===== config.mk =====
export PLATFORM = asap7
export DESIGN_NAME = gb_timer
export DESIGN_NICKNAME = d
export VERILOG_FILES = /design/src/rtl/gb_timer_pkg.sv /design/src/rtl/gb_timer.sv
export SDC_FILE = /design/constraint.sdc
export NUM_CORES = 1
export LEC_CHECK = 0
export ABC_AREA = 1
export BUFFER_PORTS_ARGS = -buffer_cell BUFx2_ASAP7_75t_R
export CORE_UTILIZATION = 54
export CORNER = TC
export DETAILED_ROUTE_END_ITERATION = 8
export PLACE_DENSITY = 0.85
export SYNTH_ARGS = -nofsm -noshare
export SYNTH_HDL_FRONTEND = slang
export SYNTH_SLANG_ARGS = --single-unit

===== constraint.sdc =====
# times in ps, capacitances in fF
create_clock -name clk -period 380 [get_ports clk]
set_input_delay 95 -clock clk [delete_from_list [all_inputs] [get_ports clk]]
set_output_delay 95 -clock clk [all_outputs]
set_load 2 [all_outputs]

===== src/rtl/gb_timer_pkg.sv =====
// Shared DMG timer definitions: register map, IF bit position and overflow sequencing states.
// Imported by the timer and available to the CPU and memory-map logic.
package gb_timer_pkg;

   localparam logic [15:0] ADDR_DIV  = 16'hFF04;
   localparam logic [15:0] ADDR_TIMA = 16'hFF05;
   localparam logic [15:0] ADDR_TMA  = 16'hFF06;
   localparam logic [15:0] ADDR_TAC  = 16'hFF07;

   localparam int IF_TIMER_BIT = 2;

   // RUN: normal counting; DELAY: TIMA just wrapped and reads 0; RELOAD: TMA copied, irq asserted
   typedef enum logic [1:0] {
      TS_RUN    = 2'd0,
      TS_DELAY  = 2'd1,
      TS_RELOAD = 2'd2
   } timer_state_t;

   function automatic logic [3:0] tac_bit_index(input logic [1:0] sel);
      case (sel)
         2'b00:   return 4'd9;
         2'b01:   return 4'd3;
         2'b10:   return 4'd5;
         default: return 4'd7;
      endcase
   endfunction

endpackage


===== src/rtl/gb_timer.sv =====
// DMG timer: DIV/TIMA/TMA/TAC with falling-edge tick detection, including the
// DIV/TAC write glitch and the one-cycle delayed TMA reload with its write races.
module gb_timer
   import gb_timer_pkg::*;
(
   input  logic        clk,
   input  logic        reset,
   input  logic [7:0]  data_i,
   input  logic [15:0] addr,
   input  logic        wren,
   output logic [7:0]  data_o,
   output logic        irq_timer
);

   logic [15:0]  counter, counter_next;
   logic [7:0]   tima, tima_next;
   logic [7:0]   tma, tma_next;
   logic [2:0]   tac, tac_next;
   logic         tick_q, tick_now, tick_fall;
   logic         irq_q, irq_next;
   timer_state_t state, state_next;
   logic         wr_div, wr_tima, wr_tma, wr_tac;

   assign wr_div  = wren && (addr == ADDR_DIV);
   assign wr_tima = wren && (addr == ADDR_TIMA);
   assign wr_tma  = wren && (addr == ADDR_TMA);
   assign wr_tac  = wren && (addr == ADDR_TAC);

   // The tick is sampled live from the counter, so clearing DIV or disabling TAC can fake a falling edge
   assign tick_now  = tac[2] & counter[tac_bit_index(tac[1:0])];
   assign tick_fall = tick_q & ~tick_now;

   assign irq_timer = irq_q;

   always_comb begin
      data_o = 8'hFF;
      case (addr)
         ADDR_DIV:  data_o = counter[15:8];
         ADDR_TIMA: data_o = tima;
         ADDR_TMA:  data_o = tma;
         ADDR_TAC:  data_o = {5'b11111, tac};
         default:   data_o = 8'hFF;
      endcase
   end

   always_comb begin
      counter_next = wr_div ? 16'h0000 : counter + 16'd4;
      tma_next     = wr_tma ? data_i : tma;
      tac_next     = wr_tac ? data_i[2:0] : tac;
      tima_next    = tima;
      state_next   = TS_RUN;
      irq_next     = 1'b0;

      case (state)
         TS_DELAY: begin
            // A CPU write here cancels the pending reload and its interrupt
            if (wr_tima) begin
               tima_next = data_i;
            end else begin
               tima_next  = tma_next;
               irq_next   = 1'b1;
               state_next = TS_RELOAD;
            end
         end
         TS_RELOAD: begin
            if (wr_tma) begin
               tima_next = data_i;
            end
         end
         default: begin
            if (wr_tima) begin
               tima_next = data_i;
            end else if (tick_fall) begin
               tima_next = tima + 8'd1;
               if (tima == 8'hFF) begin
                  state_next = TS_DELAY;
               end
            end
         end
      endcase
   end

   always_ff @(posedge clk or negedge reset) begin
      if (!reset) begin
         counter <= 16'h0000;
         tima    <= 8'h00;
         tma     <= 8'h00;
         tac     <= 3'b000;
         tick_q  <= 1'b0;
         irq_q   <= 1'b0;
         state   <= TS_RUN;
      end else begin
         counter <= counter_next;
         tima    <= tima_next;
         tma     <= tma_next;
         tac     <= tac_next;
         tick_q  <= tick_now;
         irq_q   <= irq_next;
         state   <= state_next;
      end
   end

endmodule


==> results of run 1 <==
## layout make-up
| class | instances | area, um2 |
|---|---|---|
| sequential | 36 | 13.6 |
| fill | 376 | 23.0 |
| multi-input combinational | 252 | 26.7 |
| tap | 64 | 1.87 |
| clock buffer | 7 | 0.642 |
| timing repair buffer | 65 | 6.53 |
| tie | 36 | 1.57 |
| inverter | 53 | 2.49 |
| clock inverter | 1 | 0.0729 |
## cells in the final DEF, fill, tap and decap left out
cell type	instances
BUFx3	35
NAND2x2	12
AOI21x1	29
XOR2x2	6
NOR2x2	16
NAND2x1	67
BUFx2	22
OA21x2	13
BUFx4f	3
NAND3x2	1
INVx2	6
BUFx10	1
INVx1	44
NAND3x1	4
BUFx6f	8
INVx3	4
AOI22x1	3
DFFASRHQNx1	36
NOR3x1	2
AND2x4	3
TIEHIx1	36
AND4x1	2
AND3x4	1
NOR2x1	39
AO21x1	22
AND2x2	7
AND3x1	12
BUFx12f	3
OAI21x1	13
## routing by layer
| layer | up-vias | track usage | share of wire |
|---|---|---|---|
| M1 | 1255 | - | - |
| M2 | 1695 | 0.186 | 0.34 |
| M3 | 172 | 0.202 | 0.55 |
| M4 | 32 | 0.0187 | 0.080 |
| M5 | 0 | 0.0260 | 0.033 |
| M6 | 0 | 0 | 0 |
| M7 | - | 0 | 0 |
## timing repair
item	CTS	global route
hold endpoints to repair	0	0
setup buffers	4	3
setup endpoints to repair	8	8
pin swaps	15	6
resized for setup	49	5
## worst max-delay path by stage
| stage | startpoint | depth (start not counted) | slack, ps | endpoint |
|---|---|---|---|---|
| after floorplan | addr[4] | 9 | 7 | data_o[3] |
| after global placement | addr[4] | 9 | -24 | data_o[5] |
| after detailed placement | addr[4] | 9 | -30 | data_o[4] |
| after CTS | addr[5] | 10 | -1 | data_o[6] |
| after global routing | addr[11] | 10 | -12 | data_o[7] |
| final | addr[11] | 10 | -3 | data_o[3] |
## worst reg2reg max path: cells and delay by family, from the launching register on
family,cells,stage delay (ps)
DFF,1,78
buffers and inverters,1,16
and+or+nand+nor,10,221
## state kept, by name, indices dropped and copies added, names as in the netlist
name / cells
counter: 14
irq_timer: 1
state: 1
tac: 3
tick_q: 1
tima: 8
tma: 8
## stage by stage
| step | hold slack [ps] | util | TNS [ps] |
|---|---|---|---|
| after floorplan | 56.1 | - | 0 |
| after global placement | 58.6 | 0.657 | -151 |
| after detailed placement | 59.6 | 0.657 | -192 |
| after CTS | 57.5 | 0.692 | -1.80 |
| after global routing | 60.6 | 0.699 | -76.1 |
| final | 56.9 | 0.699 | -11.9 |
## power by group
group	internal [mW]	total [mW]	switching (mW)
logic	0.0756	0.173	0.0977
clock network	0.0280	0.0670	0.0389
registers	0.118	0.131	0.0130
## cells by family after synthesis
| group | after synthesis |
|---|---|
| other | 1 |
| DFF | 36 |
| and+or+nand+nor | 166 |
| xor gates and xnor gates | 6 |
| AOI/OAI and AO/OA | 80 |
| buffers and inverters | 58 |
==> metrics.txt, run 1 <==
PD cells=6950 mW/mm2; Final min period=383 ps; Total Power=0.372 mW; XOR/XNOR Fraction of Synth Area=0.0225; Final #Nets=476; largest net degree at the start of global routing=37; area post-placement=50.3 um2; Core ar.=76.5 um2; initial cell density of the core=0.558; slowest CP cell=AND3x4; Port Buffer Count=35; I/O pins=36; M3 Wirelength=462 um; Setup WS post-layout=-2.69 ps; Total Routing Usage GR=0.0899; Max stage delay on crit path=33 ps; peak supply drop=2.51 mV; Synthesis Warnings=1; most common library cells after synthesis=67 x NAND2x1, 47 x INVx1, 44 x NOR2x1, 36 x DFFASRHQNx1, 29 x AOI21x1; CP endpoint kind=output pin; worst hold start=counter[14]$_DFF_PN0_; routed wire length=845 um; Pleak=47.6 nW; relative slew slack=0.480; Final Max Tran Viols=0; Synth async-reset ratio=1.00; CTS buffer count=5; post-route cell area=53.5 um2; DRC violation count after routing=0; Max Clock Freq=2.61 GHz; Setup Viol. Count Final=8; RSZ-0062 raised after global routing=yes; total placed cells including tap cells=499; Final Skew=5.63 ps; post-synthesis sequential area ratio=0.319; Synth Register Bits=36; Gate Count Post-Synth=347; status=complete, but fails checks; drt first-iter violations=40; critical-path cell list=BUFx12f -> NAND2x2 -> NOR2x2 -> NAND3x2 -> NOR2x2 -> AND3x4 -> NAND2x1 -> NAND2x1 -> AO21x1 -> BUFx3; Hold Path End=counter[14]$_DFF_PN0_; Crit Reg-Reg Startpoint=counter[3]$_DFF_PN0_; R2R cell count=11; DR vias=3154; register-to-register path setup slack=51 ps; crit path DAT=288 ps; cell depth of the worst hold path=1; max_cap viols=0; final cell count without fillers=514; failing checks=setup timing; Clock Root Buffer=BUFx2; CTS Hold Buffers Added=0; GRT Residual Overflow=0; Worst Tran Pin Value=167 ps; Die Span X=10.9 um; dpl hpwl=676 um; 1st-pass router iterations=3; clock sink count=36; wl on M2=285 um; Post-synth top flop=DFFASRHQNx1; Placement Rows=32; Avg Vias per Cell=6.14; wire per inst=1.64 um; worst skew pair latency=54 ps; hold crit path type=flip-flop to flip-flop; CP max FO=6; Crit Reg-Reg Endpoint=counter[13]$_DFF_PN0_; Yosys top cell by area=DFFASRHQNx1; global-route wire length before repair=1.40 mm; Hold Fails Final Rpt=0; Worst Path Buf+Inv=2; top-count cell post-synth=NAND2x1; Vert. Die Dim=10.9 um; largest family of logic cells by synthesized area=simple AND/OR/NAND/NOR gates; post-synth top area share=0.319; die area=119 um2; DR WL M4=68 um; Layout area overhead=25.2%; post-place setup slack=-30.0 ps; Compound-Gate Fraction of Synth Area=0.201; CTS H-tree lvls=2; share of cells above drive strength 1=0.313; Antenna diodes=0; post-synthesis cell area=42.7 um2; CP Launch Type=input pin; library cells used by synthesis=23; GPL Wtd Cong=0.543; Simple-Gate Fraction of Synth Area=0.384; vias in the first global route=3066; Clock Tree Buf Depth=2; ranking of synthesized cells by area=DFFASRHQNx1 32%, NAND2x1 14%, NOR2x1 9.0%, AOI21x1 7.9%, INVx1 4.8%; critical path class=input pin to output pin; synthesized-area fraction occupied by adder cells=0; CP delay by family, top=simple AND/OR/NAND/NOR gates; Mapped Avg Cell Area=0.123 um2; TritonCTS clock tree=built; part of the cycle the worst path needs=1.01; WP data required=285 ps; Reg clk slew, reported paths=36 ps; Detail Route Antenna Nets=0
(Power assumes the default switching activity.)
==> inputs of run 2 (changes only) <==
CORE_UTILIZATION = 46   (was 54)
PLACE_DENSITY = 0.75   (was 0.85)
==> metrics.txt, run 2 (synthesis gave the netlist of run 1 again) <==
CP Launch Type=input pin; max_cap viols=0; Placement Rows=35; critical path class=input pin to output pin; CP endpoint kind=output pin; share of cells above drive strength 1=0.313; Setup WS post-layout=-9.46 ps; Net Sw Power=0.152 mW; Combinational Power Share=0.453; Core ar.=90.3 um2; die area=135 um2; area post-placement=50.4 um2; clock sink count=36; Vert. Die Dim=11.6 um; # fillers=463; TritonCTS clock tree=built; Clock Tree Buf Depth=2; clock share of power=0.207; Layout area overhead=25.9%; DR vias=3111; Setup Viol. Count Final=5; I/O pins=36; final core occ=0.595; GPL Wtd Cong=0.549; drt first-iter violations=46; relative slew slack=0.505; commonest non-fill, non-tap cell in the layout=NAND2x1; wire per inst=1.60 um; critical-path cell list=BUFx4f -> NAND2x2 -> NOR2x2 -> NAND3x2 -> BUFx6f -> BUFx6f -> NOR2x2 -> INVx2 -> OA21x2 -> OA21x2 -> NAND2x1 -> BUFx3; Top Registers=counter x14, tima x8, tma x8; max FFs per register=14; Avg Vias per Cell=6.01; Reg clk slew, reported paths=39 ps; worst skew pair latency=55 ps; multi-input logic area=26.8 um2; CP max FO=3; CTS buffer count=5; initial cell density of the core=0.473; Clock Root Buffer=BUFx2; routed wire length=827 um; most frequent cells in the layout=67 x NAND2x1, 45 x INVx1, 37 x NOR2x1; Port Buffer Count=35; GRT Residual Overflow=0; post-route cell area=53.8 um2; Final #Nets=474; Final min period=389 ps; Final Skew=5.71 ps; peak supply drop=2.22 mV; CTS Hold Buffers Added=0; Sw Ratio=0.397; global-route wire length before repair=1.41 mm; Register Area=13.6 um2; Detail Route Antenna Nets=0; hold crit path type=flip-flop to flip-flop; Die Span X=11.6 um; largest net degree at the start of global routing=37; part of the cycle the worst path needs=1.02; failing checks=setup timing; Biggest register=counter; Antenna diodes=0; Max Clock Freq=2.57 GHz; Total Routing Usage GR=0.0797; WP data required=285 ps; Seq pwr share=0.341; DRC violation count after routing=0; slowest CP cell=BUFx6f; Hold Fails Final Rpt=0; CP delay by family, top=buffers and inverters; Worst Path Buf+Inv=5; PD cells=7130 mW/mm2; vias in the first global route=3113; Power Internal=0.231 mW; Pleak=47.5 nW; RSZ-0062 raised after global routing=yes; status=complete, but fails checks; dpl hpwl=652 um; Max stage delay on crit path=23 ps; crit path DAT=294 ps; Worst Tran Pin Value=159 ps; CTS H-tree lvls=2; 1st-pass router iterations=3; Final Max Tran Viols=0
run 2: area by class of cell:
type / count / area share
Timing Repair Buffer: 63 / 0.118
Multi-Input combinational cell: 252 / 0.498
Tie cell: 36 / 0.0293
Inverter: 53 / 0.0464
Tap cell: 70 / 0.0380
Sequential cell: 36 / 0.254
Clock inverter: 1 / 0.00190
Clock buffer: 7 / 0.0144
run 2: metal layers:
metal  up-vias  track usage  wire, um  part of all wire
M1        1251            -         -                 -
M2        1684        0.182       317              0.38
M3         143        0.165       410              0.50
M4          33       0.0177        64             0.077
M5           0       0.0230        35             0.042
M6           0            0         0                 0
M7           -            0         0                 0
run 2: repair_timing:
| item | 4_1_cts | 5_1_grt |
|---|---|---|
| gates resized for setup | 46 | 8 |
| cloned | 0 | 0 |
| setup buffers | 5 | 1 |
| endpoints found under the setup margin | 8 | 8 |
| pin swaps | 11 | 5 |
run 2: power groups by stage:
stage          sequential (mW)  clock (mW)  combinational [mW]
2_1_floorplan            0.133           0               0.146
4_1_cts                  0.131      0.0799               0.173
3_3_place_gp             0.134           0               0.166
6_report                 0.131      0.0791               0.173
3_5_place_dp             0.134           0               0.168
5_1_grt                  0.132      0.0830               0.183
run 2: through the flow:
step / worst slack, ps / hold slack, ps / power, mW / TNS (ps) / cells
floorplan: 6.56 / 56.1 / 0.278 / 0 / 382
global placement: -24.4 / 58.4 / 0.299 / -183 / 504
detailed placement: -27.3 / 59.1 / 0.302 / -203 / 504
CTS: -6.02 / 56.6 / 0.384 / -12.7 / 517
global route: -14.8 / 58.4 / 0.398 / -80.3 / 518
finish: -9.46 / 56.6 / 0.383 / -23.3 / 518
run 2: path summary, 6_finish.rpt:
check / start / slack [ps] / to / cells past startpoint
min: counter[14]$_DFF_PN0_ / 57 / counter[14]$_DFF_PN0_ / 1
min reg2reg: counter[14]$_DFF_PN0_ / 57 / counter[14]$_DFF_PN0_ / 1
min in group asynchronous: reset / 63 / counter[15]$_DFF_PN0_ / 1
max reg2reg: counter[3]$_DFF_PN0_ / 55 / counter[13]$_DFF_PN0_ / 11
max: addr[14] / -9 / data_o[2] / 12
max in group asynchronous: reset / 281 / tma[6]$_DFF_PN0_ / 1
run 2: worst register-to-register path: stages (launching register included):
cell and delay (ps):
DFFASRHQNx1 77, NOR2x1 28, AND2x2 31, NAND2x2 16, NOR2x1 21, NAND2x2 22, NOR2x2 21, NAND2x2 22
INVx2 15, NAND2x1 17, AND2x2 23, AND2x2 19
==> inputs of run 3 (changes only) <==
ABC_AREA = 0   (was 1)
PLACE_DENSITY = 0.76   (was 0.75)
==> metrics.txt, run 3 <==
CTS H-tree lvls=2; max FFs per register=14; Clock Root Buffer=BUFx2; routed wire length=789 um; Synth Register Bits=36; DR vias=2976; library cells used by synthesis=27; post-synth top area share=0.365; Die Span X=11.0 um; Pleak=36.0 nW; Yosys top cell by area=DFFASRHQNx1; RSZ-0062 raised after global routing=no; Total Power=0.360 mW; final cell count without fillers=434; total placed cells including tap cells=426; Max stage delay on crit path=64 ps; critical-path cell list=BUFx2 -> OR4x1 -> OR4x2 -> OR3x1 -> BUFx2; Gate Count Post-Synth=291; vias in the first global route=2674; Worst Tran Pin Value=162 ps; Biggest register=counter; crit path DAT=280 ps; WP data required=285 ps; Post CTS Setup Buffer Count=0; top-count cell post-synth=DFFASRHQNx1; Reg clk slew, reported paths=34 ps; ranking of synthesized cells by area=DFFASRHQNx1 36%, NAND2x1 7.3%, OA21x2 5.7%, AND2x2 5.6%, OA211x2 5.3%; DR WL M4=74 um; Synth async-reset ratio=1.00; post-synthesis sequential area ratio=0.365; Synthesis Warnings=1; relative slew slack=0.493; largest net degree at the start of global routing=37; status=finished, final reports clean; Avg Vias per Cell=6.86; slowest CP cell=OR4x2; Hold Fails Final Rpt=0; DRC violation count after routing=0; critical path class=input pin to output pin; global-route wire length before repair=1.28 mm; drt first-iter violations=89; area post-placement=43.6 um2; most frequent cells in the layout=41 x BUFx2, 36 x DFFASRHQNx1, 36 x TIEHIx1; CP endpoint kind=output pin; CTS buffer count=5; clock sink count=36; Vert. Die Dim=11.0 um; Final min period=375 ps; I/O pins=36; wire per inst=1.82 um; Port Buffer Count=35; part of the cycle the worst path needs=0.986; Detail Route Antenna Nets=0; Layout area overhead=18.5%; post-place setup slack=-1.35 ps; Fin Hold WS=61.3 ps; max_cap viols=0; Final #Nets=394; Top Registers=counter x14, tima x8, tma x8; worst skew pair latency=54 ps; dpl hpwl=613 um; CP max FO=9; CP Launch Type=input pin; die area=121 um2; Post-synth top flop=DFFASRHQNx1; GRT Residual Overflow=0; wl on M2=302 um; CTS Hold Buffers Added=0; Core ar.=79.9 um2; Antenna diodes=0; post-route cell area=44.3 um2; initial cell density of the core=0.468; post-synthesis cell area=37.4 um2; Clock Tree Buf Depth=2; TritonCTS clock tree=built; # fillers=441; Total Routing Usage GR=0.0814; Final Max Tran Viols=0; Placement Rows=33; share of cells above drive strength 1=0.359; 1st-pass router iterations=4; Final Skew=5.31 ps; PD cells=8120 mW/mm2; hold crit path type=input pin to flip-flop; GPL Wtd Cong=0.544; Mapped Avg Cell Area=0.129 um2; peak supply drop=2.31 mV; M3 Wirelength=395 um; Setup WS post-layout=5.15 ps; Setup Viol. Count Final=0; most common library cells after synthesis=36 x DFFASRHQNx1, 32 x INVx1, 31 x NAND2x1, 24 x AND2x2, 21 x OA21x2; Top cell by count, worst path=BUFx2; commonest non-fill, non-tap cell in the layout=BUFx2; Max Clock Freq=2.67 GHz
-- run 3: through the flow --
stage | util | TNS, ps
3_3_place_gp | 0.546 | -0.175
4_1_cts | 0.555 | 0
3_5_place_dp | 0.546 | -2.32
6_report | 0.555 | 0
2_1_floorplan | - | 0
5_1_grt | 0.555 | 0
-- run 3: cell families after synthesis --
group                     synth area share
other                              0.00117
DFF                                  0.365
and+or+nand+nor                      0.282
xor gates and xnor gates            0.0472
buffers and inverters               0.0647
AOI/OAI and AO/OA                    0.240
-- run 3: timing repair --
item                                    CTS  global route
endpoints found under the setup margin    3             2
pin swaps                                 0             1
gates resized for setup                   1             0
-- run 3: critical path, delay by kind of cell --
family,cells,cell delay [ps]
simple gates,3,143
buf+inv,2,40
-- run 3: final timing paths --
path	start	to	slack, ps	cells after the start
worst max-delay path	addr[4]	data_o[0]	5	5
min in group asynchronous	reset	counter[15]$_DFF_PN0_	62	1
worst max register to register	counter[4]$_DFF_PN0_	counter[15]$_DFF_PN0_	28	6
worst min register to register	tma[0]$_DFF_PN0_	tma[0]$_DFF_PN0_	68	2
worst min-delay path	data_i[5]	tma[5]$_DFF_PN0_	61	2
max in group asynchronous	reset	tma[3]$_DFF_PN0_	281	1
-- run 3: area by class of cell --
| class | count | area, um2 | share of cell area |
|---|---|---|---|
| clock buffers | 7 | 0.642 | 0.0145 |
| clock inverters | 1 | 0.0729 | 0.00165 |
| inverters | 32 | 1.40 | 0.0316 |
| multi-input cells | 208 | 21.3 | 0.481 |
| flip-flops and latches | 36 | 13.6 | 0.308 |
| well taps | 66 | 1.92 | 0.0434 |
| tie cells | 36 | 1.57 | 0.0355 |
| repair buffers | 48 | 3.75 | 0.0846 |
-- run 3: metal layers --
layer	part of all wire	GRT usage
M7	0	0
M6	0	0
M5	0.022	0.0222
M4	0.094	0.0220
M3	0.50	0.165
M2	0.38	0.187
-- run 3: power breakdown --
part / total [mW] / leakage, nW / switching (mW) / internal [mW]
sequential: 0.141 / 6.47 / 0.0244 / 0.117
combinational: 0.152 / 28.8 / 0.0643 / 0.0874
clock: 0.0667 / 0.793 / 0.0387 / 0.0280
